`config.mk`:
```
export PLATFORM = asap7
export DESIGN_NAME = axicb_slv_wr_arbiter_flat
export DESIGN_NICKNAME = d
export VERILOG_FILES = /design/src/rtl/axicb_slv_wr_arbiter_pkg.sv /design/src/rtl/axicb_slv_wr_arbiter_if.sv /design/src/rtl/axicb_round_robin.sv /design/src/rtl/axicb_scfifo.sv /design/src/rtl/axicb_slv_wr_arbiter.sv /design/src/flat_wrapper.sv
export SDC_FILE = /design/constraint.sdc
export NUM_CORES = 1
export LEC_CHECK = 0
export BUFFER_PORTS_ARGS = -buffer_cell BUFx2_ASAP7_75t_R
export CAP_MARGIN = 20
export CORE_UTILIZATION = 54
export CORNER = WC
export CTS_BUF_LIST = BUFx2_ASAP7_75t_R BUFx4_ASAP7_75t_R BUFx8_ASAP7_75t_R
export DETAILED_ROUTE_END_ITERATION = 8
export PLACE_DENSITY = 0.95
export SLEW_MARGIN = 15
export SYNTH_ARGS = -nofsm -noshare
export SYNTH_HDL_FRONTEND = slang
export SYNTH_HIERARCHICAL = 1
export SYNTH_MINIMUM_KEEP_SIZE = 0
export SYNTH_SLANG_ARGS = --single-unit
```
`constraint.sdc`:
```
# times in ps, capacitances in fF
create_clock -name aclk -period 879 [get_ports aclk]
set_input_delay 175.8 -clock aclk [delete_from_list [all_inputs] [get_ports aclk]]
set_output_delay 175.8 -clock aclk [all_outputs]
set_load 1 [all_outputs]
```
`src/rtl/axicb_slv_wr_arbiter_pkg.sv`:
```
// rtl/axicb_slv_wr_arbiter_pkg.sv - shared constants and helpers for the slave write arbiter
// Purpose: master count, one-hot/index helpers and the round-robin priority mask.
// Ports: none (package).
package axicb_slv_wr_arbiter_pkg;

  localparam int MST_NB    = 4;
  localparam int MST_IDX_W = 2;

  typedef logic [MST_NB-1:0]    mst_vec_t;
  typedef logic [MST_IDX_W-1:0] mst_idx_t;

  function automatic mst_idx_t onehot_to_idx(input mst_vec_t oh);
    mst_idx_t idx;
    idx = '0;
    for (int i = 0; i < MST_NB; i++) begin
      if (oh[i]) idx = idx | MST_IDX_W'(i);
    end
    return idx;
  endfunction

  // Requesters at or above the pointer get first pick.
  function automatic mst_vec_t rr_mask(input mst_idx_t ptr);
    return mst_vec_t'({MST_NB{1'b1}} << ptr);
  endfunction

endpackage

```
`src/rtl/axicb_slv_wr_arbiter_if.sv`:
```
// rtl/axicb_slv_wr_arbiter_if.sv - AW/W/B bundle between master-side switches and one slave
// Purpose: groups the per-master (i_*) and slave-side (o_*) write channels.
// Ports: slave modport = arbiter view, master modport = surrounding fabric view.
interface axicb_slv_wr_arbiter_if #(
  parameter int MST_NB = 4,
  parameter int AWCH_W = 8,
  parameter int WCH_W  = 8,
  parameter int BCH_W  = 10
);
  logic [MST_NB-1:0]        i_awvalid, i_awready;
  logic [MST_NB*AWCH_W-1:0] i_awch;
  logic [MST_NB-1:0]        i_wvalid, i_wready, i_wlast;
  logic [MST_NB*WCH_W-1:0]  i_wch;
  logic [MST_NB-1:0]        i_bvalid, i_bready;
  logic [BCH_W-1:0]         i_bch;
  logic                     o_awvalid, o_awready;
  logic [AWCH_W-1:0]        o_awch;
  logic                     o_wvalid, o_wready, o_wlast;
  logic [WCH_W-1:0]         o_wch;
  logic                     o_bvalid, o_bready;
  logic [BCH_W-1:0]         o_bch;

  modport slave (
    input  i_awvalid, i_awch, i_wvalid, i_wlast, i_wch, i_bready,
    input  o_awready, o_wready, o_bvalid, o_bch,
    output i_awready, i_wready, i_bvalid, i_bch,
    output o_awvalid, o_awch, o_wvalid, o_wlast, o_wch, o_bready
  );

  modport master (
    output i_awvalid, i_awch, i_wvalid, i_wlast, i_wch, i_bready,
    output o_awready, o_wready, o_bvalid, o_bch,
    input  i_awready, i_wready, i_bvalid, i_bch,
    input  o_awvalid, o_awch, o_wvalid, o_wlast, o_wch, o_bready
  );
endinterface

```
`src/rtl/axicb_round_robin.sv`:
```
// rtl/axicb_round_robin.sv - round-robin arbiter with handshake-driven pointer
// Purpose: combinational one-hot grant; pointer moves to granted+1 when en is high.
// Ports: clk, rst_n (async), srst (sync), req, en, grant.
module axicb_round_robin
  import axicb_slv_wr_arbiter_pkg::*;
(
  input  logic     clk,
  input  logic     rst_n,
  input  logic     srst,
  input  mst_vec_t req,
  input  logic     en,
  output mst_vec_t grant
);
  mst_idx_t ptr_q, ptr_d;
  mst_vec_t masked, pick_src;

  assign masked   = req & rr_mask(ptr_q);
  assign pick_src = (|masked) ? masked : req;
  // Isolate the lowest set bit.
  assign grant    = pick_src & (~pick_src + mst_vec_t'(1));

  always_comb begin
    ptr_d = ptr_q;
    if (en && (|grant)) ptr_d = onehot_to_idx(grant) + MST_IDX_W'(1);
  end

  always_ff @(posedge clk or negedge rst_n) begin
    if (!rst_n)    ptr_q <= '0;
    else if (srst) ptr_q <= '0;
    else           ptr_q <= ptr_d;
  end
endmodule

```
`src/rtl/axicb_scfifo.sv`:
```
// rtl/axicb_scfifo.sv - single-clock FIFO with optional empty pass-through
// Purpose: small queue; PASS_THRU=0 means a push is visible only the cycle after.
// Ports: clk, rst_n (async), srst (sync), push/in_data/full, pop/out_data/empty.
module axicb_scfifo #(
  parameter int DATA_WIDTH = 4,
  parameter int DEPTH_W    = 3,
  parameter int PASS_THRU  = 0
)(
  input  logic                  clk,
  input  logic                  rst_n,
  input  logic                  srst,
  input  logic                  push,
  input  logic [DATA_WIDTH-1:0] in_data,
  output logic                  full,
  input  logic                  pop,
  output logic [DATA_WIDTH-1:0] out_data,
  output logic                  empty
);
  logic [DATA_WIDTH-1:0] mem [2**DEPTH_W];
  logic [DEPTH_W-1:0]    wptr_q, rptr_q;
  logic [DEPTH_W:0]      count_q, count_d;
  logic                  bypass, do_push, do_pop;

  assign bypass   = (PASS_THRU != 0) && (count_q == '0);
  assign full     = (count_q == (DEPTH_W+1)'(1 << DEPTH_W));
  assign empty    = bypass ? ~push : (count_q == '0);
  assign out_data = bypass ? in_data : mem[rptr_q];
  // A bypassed word consumed in the same cycle never touches storage.
  assign do_push  = push & ~full & ~(bypass & pop);
  assign do_pop   = pop & ~empty & ~bypass;

  always_comb begin
    count_d = count_q;
    if (do_push && !do_pop)      count_d = count_q + (DEPTH_W+1)'(1);
    else if (!do_push && do_pop) count_d = count_q - (DEPTH_W+1)'(1);
  end

  always_ff @(posedge clk) begin
    if (do_push) mem[wptr_q] <= in_data;
  end

  always_ff @(posedge clk or negedge rst_n) begin
    if (!rst_n) begin
      wptr_q <= '0; rptr_q <= '0; count_q <= '0;
    end else if (srst) begin
      wptr_q <= '0; rptr_q <= '0; count_q <= '0;
    end else begin
      if (do_push) wptr_q <= wptr_q + DEPTH_W'(1);
      if (do_pop)  rptr_q <= rptr_q + DEPTH_W'(1);
      count_q <= count_d;
    end
  end
endmodule

```
`src/rtl/axicb_slv_wr_arbiter.sv`:
```
// rtl/axicb_slv_wr_arbiter.sv - per-slave write-path arbiter of the crossbar
// Purpose: round-robin AW grant with lock, W ordering via grant FIFO, B routing by ID prefix.
// Ports: aclk, aresetn (async, low), srst (sync, high), bus (slave modport of the write bundle).
module axicb_slv_wr_arbiter
  import axicb_slv_wr_arbiter_pkg::*;
#(
  parameter int                  AXI_ID_W      = 8,
  parameter logic [AXI_ID_W-1:0] MST0_ID_MASK  = 'h10,
  parameter logic [AXI_ID_W-1:0] MST1_ID_MASK  = 'h20,
  parameter logic [AXI_ID_W-1:0] MST2_ID_MASK  = 'h40,
  parameter logic [AXI_ID_W-1:0] MST3_ID_MASK  = 'h80,
  parameter int                  WFIFO_DEPTH_W = 3,
  parameter int                  AWCH_W        = 8,
  parameter int                  WCH_W         = 8,
  parameter int                  BCH_W         = 10
)(
  input  logic                  aclk,
  input  logic                  aresetn,
  input  logic                  srst,
  axicb_slv_wr_arbiter_if.slave bus
);
  localparam logic [AXI_ID_W-1:0] ROUTE_MASK =
    MST0_ID_MASK | MST1_ID_MASK | MST2_ID_MASK | MST3_ID_MASK;

  mst_vec_t rr_req, rr_grant, grant_q, grant_d, head, head_v, b_hit;
  logic     lock_q, lock_d, full, empty, aw_hs, w_pop;
  mst_idx_t aw_idx, w_idx;
  logic [AXI_ID_W-1:0] bid;

  // While locked only the held winner is offered, so the arbiter cannot
  // switch away and the pointer advances from the master actually served.
  assign rr_req = lock_q ? grant_q : bus.i_awvalid;

  axicb_round_robin u_rr (
    .clk(aclk), .rst_n(aresetn), .srst(srst),
    .req(rr_req), .en(aw_hs), .grant(rr_grant)
  );

  assign aw_idx        = onehot_to_idx(rr_grant);
  assign bus.o_awvalid = (|bus.i_awvalid) & ~full;
  assign bus.o_awch    = bus.i_awch[aw_idx*AWCH_W +: AWCH_W];
  assign bus.i_awready = {MST_NB{bus.o_awready & ~full}} & rr_grant;
  assign aw_hs         = bus.o_awvalid & bus.o_awready;

  always_comb begin
    grant_d = grant_q;
    lock_d  = lock_q;
    if (bus.o_awvalid) begin
      grant_d = rr_grant;
      lock_d  = ~bus.o_awready;
    end
  end

  always_ff @(posedge aclk or negedge aresetn) begin
    if (!aresetn) begin
      grant_q <= '0; lock_q <= 1'b0;
    end else if (srst) begin
      grant_q <= '0; lock_q <= 1'b0;
    end else begin
      grant_q <= grant_d; lock_q <= lock_d;
    end
  end

  axicb_scfifo #(.DATA_WIDTH(MST_NB), .DEPTH_W(WFIFO_DEPTH_W), .PASS_THRU(0)) u_wfifo (
    .clk(aclk), .rst_n(aresetn), .srst(srst),
    .push(aw_hs), .in_data(rr_grant), .full(full),
    .pop(w_pop), .out_data(head), .empty(empty)
  );

  // Masking with empty keeps stale storage from ever selecting a master.
  assign head_v       = empty ? '0 : head;
  assign w_idx        = onehot_to_idx(head_v);
  assign bus.o_wvalid = |(bus.i_wvalid & head_v);
  assign bus.o_wlast  = |(bus.i_wlast & head_v);
  assign bus.o_wch    = bus.i_wch[w_idx*WCH_W +: WCH_W];
  assign bus.i_wready = {MST_NB{bus.o_wready}} & head_v;
  assign w_pop        = bus.o_wvalid & bus.o_wready & bus.o_wlast;

  assign bid = bus.o_bch[0 +: AXI_ID_W];
  always_comb begin
    b_hit    = '0;
    b_hit[0] = (bid & ROUTE_MASK) == MST0_ID_MASK;
    b_hit[1] = (bid & ROUTE_MASK) == MST1_ID_MASK;
    b_hit[2] = (bid & ROUTE_MASK) == MST2_ID_MASK;
    b_hit[3] = (bid & ROUTE_MASK) == MST3_ID_MASK;
  end

  assign bus.i_bch    = bus.o_bch;
  assign bus.i_bvalid = {MST_NB{bus.o_bvalid}} & b_hit;
  // Unroutable responses are drained so the slave never stalls on them.
  assign bus.o_bready = (|b_hit) ? |(b_hit & bus.i_bready) : 1'b1;
endmodule

```
`src/flat_wrapper.sv`:
```
// flat-port wrapper written by rule: the top's interface ports become plain ports
module axicb_slv_wr_arbiter_flat import axicb_slv_wr_arbiter_pkg::*;
#(
  parameter int                  AXI_ID_W      = 8,
  parameter logic [AXI_ID_W-1:0] MST0_ID_MASK  = 'h10,
  parameter logic [AXI_ID_W-1:0] MST1_ID_MASK  = 'h20,
  parameter logic [AXI_ID_W-1:0] MST2_ID_MASK  = 'h40,
  parameter logic [AXI_ID_W-1:0] MST3_ID_MASK  = 'h80,
  parameter int                  WFIFO_DEPTH_W = 3,
  parameter int                  AWCH_W        = 8,
  parameter int                  WCH_W         = 8,
  parameter int                  BCH_W         = 10
)
  (aclk, aresetn, srst, bus_i_awvalid, bus_i_awch, bus_i_wvalid, bus_i_wlast, bus_i_wch, bus_i_bready, bus_o_awready, bus_o_wready, bus_o_bvalid, bus_o_bch, bus_i_awready, bus_i_wready, bus_i_bvalid, bus_i_bch, bus_o_awvalid, bus_o_awch, bus_o_wvalid, bus_o_wlast, bus_o_wch, bus_o_bready);
  axicb_slv_wr_arbiter_if #(.MST_NB(4), .AWCH_W(AWCH_W), .WCH_W(WCH_W), .BCH_W(BCH_W)) bus_i ();
  input  logic aclk;
  input  logic aresetn;
  input  logic srst;
  input wire logic [$bits(bus_i.i_awvalid)-1:0] bus_i_awvalid;
  input wire logic [$bits(bus_i.i_awch)-1:0] bus_i_awch;
  input wire logic [$bits(bus_i.i_wvalid)-1:0] bus_i_wvalid;
  input wire logic [$bits(bus_i.i_wlast)-1:0] bus_i_wlast;
  input wire logic [$bits(bus_i.i_wch)-1:0] bus_i_wch;
  input wire logic [$bits(bus_i.i_bready)-1:0] bus_i_bready;
  input wire logic [$bits(bus_i.o_awready)-1:0] bus_o_awready;
  input wire logic [$bits(bus_i.o_wready)-1:0] bus_o_wready;
  input wire logic [$bits(bus_i.o_bvalid)-1:0] bus_o_bvalid;
  input wire logic [$bits(bus_i.o_bch)-1:0] bus_o_bch;
  output wire logic [$bits(bus_i.i_awready)-1:0] bus_i_awready;
  output wire logic [$bits(bus_i.i_wready)-1:0] bus_i_wready;
  output wire logic [$bits(bus_i.i_bvalid)-1:0] bus_i_bvalid;
  output wire logic [$bits(bus_i.i_bch)-1:0] bus_i_bch;
  output wire logic [$bits(bus_i.o_awvalid)-1:0] bus_o_awvalid;
  output wire logic [$bits(bus_i.o_awch)-1:0] bus_o_awch;
  output wire logic [$bits(bus_i.o_wvalid)-1:0] bus_o_wvalid;
  output wire logic [$bits(bus_i.o_wlast)-1:0] bus_o_wlast;
  output wire logic [$bits(bus_i.o_wch)-1:0] bus_o_wch;
  output wire logic [$bits(bus_i.o_bready)-1:0] bus_o_bready;
  assign bus_i.i_awvalid = bus_i_awvalid;
  assign bus_i.i_awch = bus_i_awch;
  assign bus_i.i_wvalid = bus_i_wvalid;
  assign bus_i.i_wlast = bus_i_wlast;
  assign bus_i.i_wch = bus_i_wch;
  assign bus_i.i_bready = bus_i_bready;
  assign bus_i.o_awready = bus_o_awready;
  assign bus_i.o_wready = bus_o_wready;
  assign bus_i.o_bvalid = bus_o_bvalid;
  assign bus_i.o_bch = bus_o_bch;
  assign bus_i_awready = bus_i.i_awready;
  assign bus_i_wready = bus_i.i_wready;
  assign bus_i_bvalid = bus_i.i_bvalid;
  assign bus_i_bch = bus_i.i_bch;
  assign bus_o_awvalid = bus_i.o_awvalid;
  assign bus_o_awch = bus_i.o_awch;
  assign bus_o_wvalid = bus_i.o_wvalid;
  assign bus_o_wlast = bus_i.o_wlast;
  assign bus_o_wch = bus_i.o_wch;
  assign bus_o_bready = bus_i.o_bready;
  axicb_slv_wr_arbiter #(.AXI_ID_W(AXI_ID_W), .MST0_ID_MASK(MST0_ID_MASK), .MST1_ID_MASK(MST1_ID_MASK), .MST2_ID_MASK(MST2_ID_MASK), .MST3_ID_MASK(MST3_ID_MASK), .WFIFO_DEPTH_W(WFIFO_DEPTH_W), .AWCH_W(AWCH_W), .WCH_W(WCH_W), .BCH_W(BCH_W)) u_core (.aclk(aclk), .aresetn(aresetn), .srst(srst), .bus(bus_i));
endmodule
```
==> results of run 1 <==
==> cells in the final DEF (no fill, tap or decap), types with 4 or more instances in the layout <==
cell                     instances
AND2x2_ASAP7_75t_R               9
AND3x1_ASAP7_75t_R              20
AND4x1_ASAP7_75t_R              12
AO21x1_ASAP7_75t_R              63
AO22x1_ASAP7_75t_R               4
AOI21x1_ASAP7_75t_R              6
BUFx2_ASAP7_75t_R              141
DFFASRHQNx1_ASAP7_75t_R         17
DFFHQNx1_ASAP7_75t_R            32
INVx1_ASAP7_75t_R               52
NAND2x1_ASAP7_75t_R             33
NOR2x1_ASAP7_75t_R              35
OA211x2_ASAP7_75t_R             36
OA21x2_ASAP7_75t_R              37
OAI21x1_ASAP7_75t_R              6
OR2x2_ASAP7_75t_R               16
OR3x1_ASAP7_75t_R               17
OR4x1_ASAP7_75t_R                6
TIEHIx1_ASAP7_75t_R             17
XNOR2x2_ASAP7_75t_R              4
==> cell type report <==
type | instances | area, um^2 | share of cell area, %
multi-input combinational | 322 | 32.1 | 50.1
timing repair buffer | 138 | 10.1 | 15.8
inverter | 54 | 2.43 | 3.80
clock inverter | 1 | 0.0729 | 0.114
clock buffer | 7 | 0.642 | 1.00
tie | 17 | 0.744 | 1.16
tap | 74 | 2.16 | 3.37
sequential | 49 | 15.8 | 24.6
==> cells by family (layout without fill, tap and decap cells) <==
| logic type | Yosys count | count (layout) |
|---|---|---|
| AO/OA/AOI/OAI | 158 | 158 |
| buffers and inverters | 103 | 200 |
| other | 3 | 17 |
| XOR/XNOR | 7 | 7 |
| AND/OR/NAND/NOR | 157 | 157 |
| flip-flops | 49 | 49 |
==> power by group through the flow <==
stage / logic [W] / registers, W / clock network [W]
after floorplan: 0.000130 / 0.0000838 / 0
after global placement: 0.000140 / 0.0000868 / 0
after detailed placement: 0.000142 / 0.0000872 / 0
after CTS: 0.000144 / 0.0000850 / 0.0000255
after global routing: 0.000151 / 0.0000859 / 0.0000271
final: 0.000144 / 0.0000850 / 0.0000257
==> metal layers <==
| layer | track usage [%] | vias to the layer above |
|---|---|---|
| M7 | 0 | - |
| M6 | 0.0853 | 0 |
| M5 | 3.02 | 4 |
| M4 | 3.30 | 81 |
| M3 | 21.0 | 363 |
| M2 | 21.4 | 2380 |
| M1 | - | 1813 |
==> worst min path at each step <==
stage	from	endpoint	slack, ps	depth (start not counted)
finish	aresetn	u_core/grant_q[1]$_DFFE_PN0P_	94	1
detailed placement	u_core/u_wfifo/mem[3][1]$_DFFE_PP_	u_core/u_wfifo/mem[3][1]$_DFFE_PP_	98	2
CTS	aresetn	u_core/grant_q[1]$_DFFE_PN0P_	93	1
global route	aresetn	u_core/grant_q[1]$_DFFE_PN0P_	90	1
global placement	u_core/u_wfifo/mem[7][1]$_DFFE_PP_	u_core/u_wfifo/mem[7][1]$_DFFE_PP_	96	2
floorplan	u_core/u_wfifo/mem[1][3]$_DFFE_PP_	u_core/u_wfifo/mem[1][3]$_DFFE_PP_	94	2
==> registers in the layout, indices dropped and copies added, names as in the netlist <==
register / count
u_core/grant_q: 4
u_core/lock_q: 1
u_core/u_rr/ptr_q: 2
u_core/u_wfifo/wptr_q: 3
u_core/u_wfifo/rptr_q: 3
u_core/u_wfifo/mem: 32
u_core/u_wfifo/count_q: 4
==> stage by stage <==
| step | hold WS (ps) | power (W) | cell area [um^2] | instances | setup WS [ps] |
|---|---|---|---|---|---|
| 2_1_floorplan | 94.2 | 0.000214 | 55.6 | 491 | 136 |
| 3_3_place_gp | 96.4 | 0.000226 | 62.9 | 649 | 85.6 |
| 6_report | 94.1 | 0.000255 | 64.0 | 662 | 22.7 |
| 4_1_cts | 93.1 | 0.000254 | 63.7 | 658 | 2.58 |
| 3_5_place_dp | 97.6 | 0.000230 | 62.9 | 649 | 71.9 |
| 5_1_grt | 89.9 | 0.000264 | 64.0 | 662 | 2.09 |
==> worst register-to-register path, stage delays in order (launching register included) <==
cell                     delay, ps
DFFASRHQNx1_ASAP7_75t_R        117
BUFx3_ASAP7_75t_R               47
BUFx2_ASAP7_75t_R               38
NAND2x1_ASAP7_75t_R             18
OA211x2_ASAP7_75t_R             42
OR3x1_ASAP7_75t_R               26
OA21x2_ASAP7_75t_R              46
AO22x1_ASAP7_75t_R              45
OA21x2_ASAP7_75t_R              35
AND3x1_ASAP7_75t_R              65
INVx1_ASAP7_75t_R               52
OR4x1_ASAP7_75t_R               65
OA21x2_ASAP7_75t_R              40
XOR2x2_ASAP7_75t_R              49
AND2x2_ASAP7_75t_R              29
==> Yosys cell counts (all sizes together) (2+ instances only) <==
cell and count:
AND2 9, AND3 20, AND4 12, AO21 63
AO22 4, AO32 2, AOI21 6, BUF 49
DFFASRHQN 17, DFFHQN 32, INV 54, NAND2 35
NOR2 37, OA21 37, OA211 36, OAI21 6
OR2 17, OR3 17, OR4 6, OR5 3
TIEHI 3, XNOR2 5, XOR2 2
==> timing repair <==
item                       in CTS  in global routing
pin swaps                       0                  0
setup endpoints to repair       1                  9
setup buffers                   1                  4
gates resized for setup         0                  1
==> parameters.txt, run 1 <==
Parameter                              Value

Clocking
  Clock root buffer ... BUFx2_ASAP7_75t_R
  Bufs on Longest Clock Path ... 2
  Clock latency at the later pin of the worst-skew pair ... about 85 ps
  Worst-path clk slew ... roughly 67 ps
  CTS tree ... done
  Clock buffer count from CTS ... 5
  Count of clock tree sinks ... 49
  Level count of the clock H-tree ... 2
  CTS Hold Buffers Added ... 0

Drt
  Antenna viol nets, final ... 0
  Length of routed M3 wiring ... 621 um
  Post-detailed-route wirelength per cell ... approximately 1.9 um
  Total wire length ... 1.23 mm
  M4 WL post-DR ... 123 um
  Overall via count from detail_route ... between 4000 and 5000
  DRC violations left ... 0
  DRT Pass-1 Iters ... 4
  M2 layer wirelength in the final routing ... ~430 um
  Drt via density ... between 7 and 8
  Initial DRC count ... between 100 and 150

Power and ir drop
  Switching part of the total power ... between 30% and 40%
  Leakage component of the power ... between 700 and 800 nW
  Net Switching ... 0.0000965 W
  Cell internal power dissipation ... approximately 0.00016 W
  Largest voltage drop on the vdd net ... 0.00165 V
  Power per standard cell area ... 3980 nW/um^2
  Clock power frac ... 10.1%
  Logic gate share of total power ... 56.6%
  Register share of total power ... about a third

Timing
  Setup Skew ... between 9 and 10 ps
  Max-Slew Margin vs Limit ... a little under three fifths
  Measured slew at the worst slew-check pin ... about 140 ps
  Maximum clock frequency ... 1170 MHz
  Final Hold Viols ... 0
  Number of max-slew violations in the final report ... 0
  Final-report setup violation count ... 0
  Final clock period utilization by the worst path ... slightly below 100%
  Final period demand of the worst path ... ~860 ps
  Final-layout setup total negative slack ... 0 ps
  Unrepaired setup endpoints after global routing ... false

GRT
  Number of global-route vias before repair ... 4403
  Largest net degree at the start of global routing ... 23
  Wire length of the first global-routing pass ... 1.99 mm
  GR Overflow Total ... 0
  Total track usage ... 10.0%

Flow run
  Count of maximum capacitance violations ... 0

Yosys
  Cell accounting for the most synthesized area ... DFFHQNx1_ASAP7_75t_R
  FFs w/ async S/R, synth ... a little over a third
  Area fraction in compound gates after synthesis ... 29.9%
  Synthesized flop and latch total ... 49
  Post-synthesis share of cell area spent on and, or, nand and nor gates ... 26.4%
  Unique masters post-synth ... 38
  Post-synthesis share of cell area spent on full adders, half adders and majority gates ... 0%
  Combinational family with the most area after synthesis ... compound AO/OA/AOI/OAI gates
  Synthesized area divided by synthesized cell count ... 0.115 um^2
  Yosys Warn Count ... 35
  Netlist area before placement ... around 55 um^2
  Sequential area share after synthesis ... about 29%
  Top_reg_cell synth ... DFFHQNx1_ASAP7_75t_R
  Xor-xnor portion of the synthesized cell area ... approximately 2.1%
  Synth area leaders ... DFFHQNx1_ASAP7_75t_R 17%, DFFASRHQNx1_ASAP7_75t_R 12%, AO21x1_ASAP7_75t_R 10%
  Area fraction of the dominant cell type after synthesis ... between 15 and 20%
  Number of instances in the synthesized netlist ... roughly 480

Layout
  Final layout net count ... between 600 and 700
  Area growth from synthesis to layout ... 16.5%
  Fraction of final layout cells sized beyond drive strength 1 ... between 40 and 50%
  Post-layout utilization of the core ... 63.8%
  Number of antenna repair diodes ... 0
  # fillers ... 494

Floorplanning
  Width of the chip ... roughly 12 um
  Area of the die ... between 100 and 150 um^2
  Placeable Area ... about 100 um^2
  Effective utilization at floorplan ... about 55%
  Count of pins on the block boundary ... between 100 and 150
  Die H ... roughly 12 um
  Total number of placement rows ... 37

Worst setup path
  Cells traversed along the worst timing path ... BUFx6f, NOR2x1, AO21x1, NOR2x1, AO21x1, OA211x2, NOR2x1, OA211x2, INVx1, OA21x2, BUFx2
  Start point of the critical path ... u_core/lock_q$_DFFE_PN0P_
  Worst Setup EP ... bus_o_awch[4]
  Buffers and inverters on the worst path ... 3
  Dominant cell type by count on the critical path ... NOR2x1_ASAP7_75t_R
  Critical path type ... register to output port
  Largest stage delay on the critical path ... 100 ps
  Cell count of the worst reg-to-reg path ... 14
  Highest fanout seen on the critical path ... 16
  Reg-to-reg slack, setup ... between 100 and 150 ps
  Endpoint arrival time on the critical path ... around 680 ps
  Cell with the biggest individual delay on the critical path ... DFFASRHQNx1_ASAP7_75t_R
  Logic depth of the worst setup path including buffers ... 11
  Kind of cell with the highest combined delay on the critical path ... compound AO/OA/AOI/OAI gates
  Endpoint of the lowest-slack register-to-register path ... u_core/u_wfifo/count_q[2]$_DFFE_PN0P_
  Worst reg2reg startpoint ... u_core/u_wfifo/rptr_q[0]$_DFFE_PN0P_
  Setup crit end kind ... output port
  Critical Path Source Type ... register
  Worst EP required ... between 700 and 800 ps

Placed design
  Routability Congestion ... slightly below 0.6
  HPWL after detailed placement ... ~1000 um
  Count of port buffers added during placement ... around 130

Min path
  Hold Crit Class ... primary input to async pin

Status
  Run status ... finished clean
Note: power is estimated with default switching activity, not from simulation.
==> inputs of run 2 (changes only) <==
Settings changed: ABC_CLOCK_PERIOD_IN_PS set to 879, CORE_MARGIN set to 0.5, PLACE_DENSITY 0.95 to 0.92.
==> run 2 against run 1 <==
Effect of this change:
- cell count is 0.76% lower
- critical path type unchanged
- total power decreased by 1.4%
- hold slack worse by 4.1 ps
- clock power decreased by 7.8%
- via count shrank 0.56%
- maximum frequency grew 0.51%
- design area fell by 0.64%
==> parameters.txt, run 2 (same netlist as run 1, synthesis figures left out) <==
Parameter                              Value

Floorplanning
  Total number of placement rows ... 37 (unchanged)
  Width of the chip ... 11.1 um (-8.3%)
  Count of pins on the block boundary ... 138 (unchanged)
  Effective utilization at floorplan ... 54.8% (unchanged)
  Die H ... 11.1 um (-8.3%)
  Placeable Area ... 100 um^2 (unchanged)
  Area of the die ... 123 um^2 (-16%)

Layout
  Most frequent standard cell in the layout excluding fill and tap cells ... BUFx2_ASAP7_75t_R
  Number of antenna repair diodes ... 0 (unchanged)
  Largest register FFs ... 32 (unchanged)
  Area of the multi-input gates ... 32.1 um^2 (unchanged)
  Register containing the most flip-flops in the final layout ... u_core/u_wfifo/mem
  Final layout net count ... 678 (-0.73%)
  Fraction of final layout cells sized beyond drive strength 1 ... 43.7% (-0.48 points)
  Commonest cells after routing, fill and taps aside ... 136 x BUFx2_ASAP7_75t_R, 63 x AO21x1_ASAP7_75t_R, 52 x INVx1_ASAP7_75t_R
  # fillers ... 510 (+3.2%)
  Non-filler instance count after layout ... 657 (-0.76%)
  Area growth from synthesis to layout ... 15.7%
  Area used by sequential logic in the layout ... 15.8 um^2 (unchanged)
  Largest registers ... u_core/u_wfifo/mem: 32 flops, u_core/grant_q: 4 flops, u_core/u_wfifo/count_q: 4 flops

Power and ir drop
  Logic gate share of total power ... 56.8% (+0.2 points)
  Largest voltage drop on the vdd net ... 0.00166 V (+0.32%)
  Leakage component of the power ... 719 nW (-1.1%)
  Register share of total power ... 33.8% (+0.5 points)
  Clock power frac ... 9.4% (-0.7 points)
  Net Switching ... 0.0000964 W (about the same)
  Cell internal power dissipation ... 0.000155 W (-2.1%)
  Switching part of the total power ... 38.3% (+0.49 points)
  Power per standard cell area ... 3950 nW/um^2 (-0.73%)

Timing
  Number of max-slew violations in the final report ... 0 (unchanged)
  Max-Slew Margin vs Limit ... 55.8% (-1.1 points)
  Final-layout setup total negative slack ... 0 ps (unchanged)
  Setup Skew ... 11.9 ps (+2.27 ps)
  Maximum clock frequency ... 1170 MHz (+0.51%)
  Unrepaired setup endpoints after global routing ... false
  Final clock period utilization by the worst path ... 96.9% (-0.49 points)
  Final period demand of the worst path ... 852 ps (-4.32 ps)
  Final-report setup violation count ... 0 (unchanged)
  Measured slew at the worst slew-check pin ... 141 ps (+3.43 ps)
  Final Hold Viols ... 0 (unchanged)
  Final-layout worst hold slack ... 89.9 ps (-4.14 ps)

Worst setup path
  Cells traversed along the worst timing path ... BUFx6f, NAND2x1, OA211x2, OR3x1, OA21x2, NOR2x2, NOR2x1, AO21x1, OA211x2, BUFx2
  Critical Path Source Type ... register
  Worst EP required ... 703 ps (about the same)
  Cell with the biggest individual delay on the critical path ... DFFASRHQNx1_ASAP7_75t_R
  Largest stage delay on the critical path ... 152 ps (+52 ps)
  Highest fanout seen on the critical path ... 15 (-1)
  Critical path type ... register to output port
  Dominant cell type by count on the critical path ... OA211x2_ASAP7_75t_R
  Endpoint arrival time on the critical path ... 676 ps (-4 ps)
  Setup crit end kind ... output port

Placed design
  Count of port buffers added during placement ... 125 (unchanged)
  Routability Congestion ... 0.565 (-2.5%)
  HPWL after detailed placement ... 888 um (-9.6%)
  Placed cell count ... 648 (-0.15%)

GRT
  Wire length of the first global-routing pass ... 1.81 mm (-9.1%)
  M3 layer usage reported by global route ... 23.0% (+2.0 points)
  GR Overflow Total ... 0 (unchanged)
  Most heavily used metal layer in global routing ... M2
  Global Route M4 Usage ... 2.53% (-0.76 points)
  Largest net degree at the start of global routing ... 26 (+13%)
  M2 usage ... 24.1% (+2.7 points)
  Total track usage ... 11.0% (+0.98 points)
  Number of global-route vias before repair ... 4390 (-0.30%)

Drt
  Initial DRC count ... 44 (-69%)
  M2 layer wirelength in the final routing ... 374 um (-12%)
  DRT Pass-1 Iters ... 4 (unchanged)
  Overall via count from detail_route ... 4615 (-0.56%)
  Length of routed M3 wiring ... 566 um (-8.9%)
  Post-detailed-route wirelength per cell ... 1.70 um (-8.7%)
  DRC violations left ... 0 (unchanged)
  Total wire length ... 1.12 mm (-9.3%)
  M4 WL post-DR ... 115 um (-6.5%)
  Antenna viol nets, final ... 0 (unchanged)
  Drt via density ... 7.02 (+0.20%)

Clocking
  Bufs on Longest Clock Path ... 2 (unchanged)
  Clock root buffer ... BUFx2_ASAP7_75t_R
  Worst-path clk slew ... 73 ps (+6 ps)
  CTS Hold Buffers Added ... 0 (unchanged)
  # resized after CTS ... 0 (unchanged)
  Clock latency at the later pin of the worst-skew pair ... 89 ps (+4 ps)
  Count of clock tree sinks ... 49 (unchanged)
  Clock buffer count from CTS ... 5 (unchanged)
  Level count of the clock H-tree ... 2 (unchanged)
  CTS tree ... done

Status
  Run status ... finished clean

Flow run
  Count of maximum capacitance violations ... 0 (unchanged)

Min path
  Hold Crit Class ... primary input to async pin
==> run 2: timing repair <==
item / 4_1_cts / 5_1_grt
setup buffers: 1 / 0
endpoints found under the hold margin: 0 / 0
setup endpoints to repair: 2 / 0
==> run 2: worst paths after layout <==
kind / depth (start not counted) / start / endpoint / slack, ps
min reg2reg: 2 / u_core/u_wfifo/mem[1][1]$_DFFE_PP_ / u_core/u_wfifo/mem[1][1]$_DFFE_PP_ / 96
min: 1 / aresetn / u_core/grant_q[1]$_DFFE_PN0P_ / 90
min in group aclk: 2 / u_core/u_wfifo/mem[1][1]$_DFFE_PP_ / u_core/u_wfifo/mem[1][1]$_DFFE_PP_ / 96
max: 10 / u_core/u_wfifo/rptr_q[0]$_DFFE_PN0P_ / bus_o_wch[6] / 27
max in group asynchronous: 1 / aresetn / u_core/u_wfifo/count_q[0]$_DFFE_PN0P_ / 748
max reg2reg: 13 / u_core/u_wfifo/rptr_q[0]$_DFFE_PN0P_ / u_core/u_wfifo/count_q[2]$_DFFE_PN0P_ / 117
==> run 2: power groups by stage <==
stage                     registers, W  clock network [W]  logic, W
after floorplan              0.0000838                  0  0.000130
after global placement       0.0000869                  0  0.000139
after detailed placement     0.0000873                  0  0.000141
after CTS                    0.0000850          0.0000239  0.000143
after global routing         0.0000861          0.0000249  0.000149
final                        0.0000852          0.0000237  0.000143
==> run 2: cell type report <==
class	instances	share of cell area [%]
clock inverter	3	0.412
clock buffer	5	0.573
inverter	54	3.80
timing repair buffer	133	15.5
tap	74	3.39
multi-input combinational	322	50.4
tie	17	1.17
sequential	49	24.8
==> run 2: worst max-delay path: cells and delay by family (launching register included) <==
| family | cells | cell delay [ps] |
|---|---|---|
| DFF | 1 | 152 |
| AOI/OAI and AO/OA | 4 | 188 |
| and+or+nand+nor | 4 | 151 |
| buffers and inverters | 2 | 93 |
==> run 2: layer usage <==
metal	share of wire, %	up-vias
M1	-	1806
M2	34	2360
M3	51	356
M4	10	93
M5	5.2	0
M6	0	0
M7	0	-
==> run 2: per-stage QoR <==
stage | setup WS, ps | cell area (um^2) | utilization, % | power (W)
5_1_grt | 4.25 | 63.6 | 63.4 | 0.000260
3_3_place_gp | 87.6 | 62.9 | 62.7 | 0.000226
3_5_place_dp | 78.3 | 62.9 | 62.7 | 0.000229
2_1_floorplan | 136 | 55.6 | - | 0.000214
6_report | 27.0 | 63.6 | 63.4 | 0.000252
4_1_cts | 27.4 | 63.6 | 63.4 | 0.000251
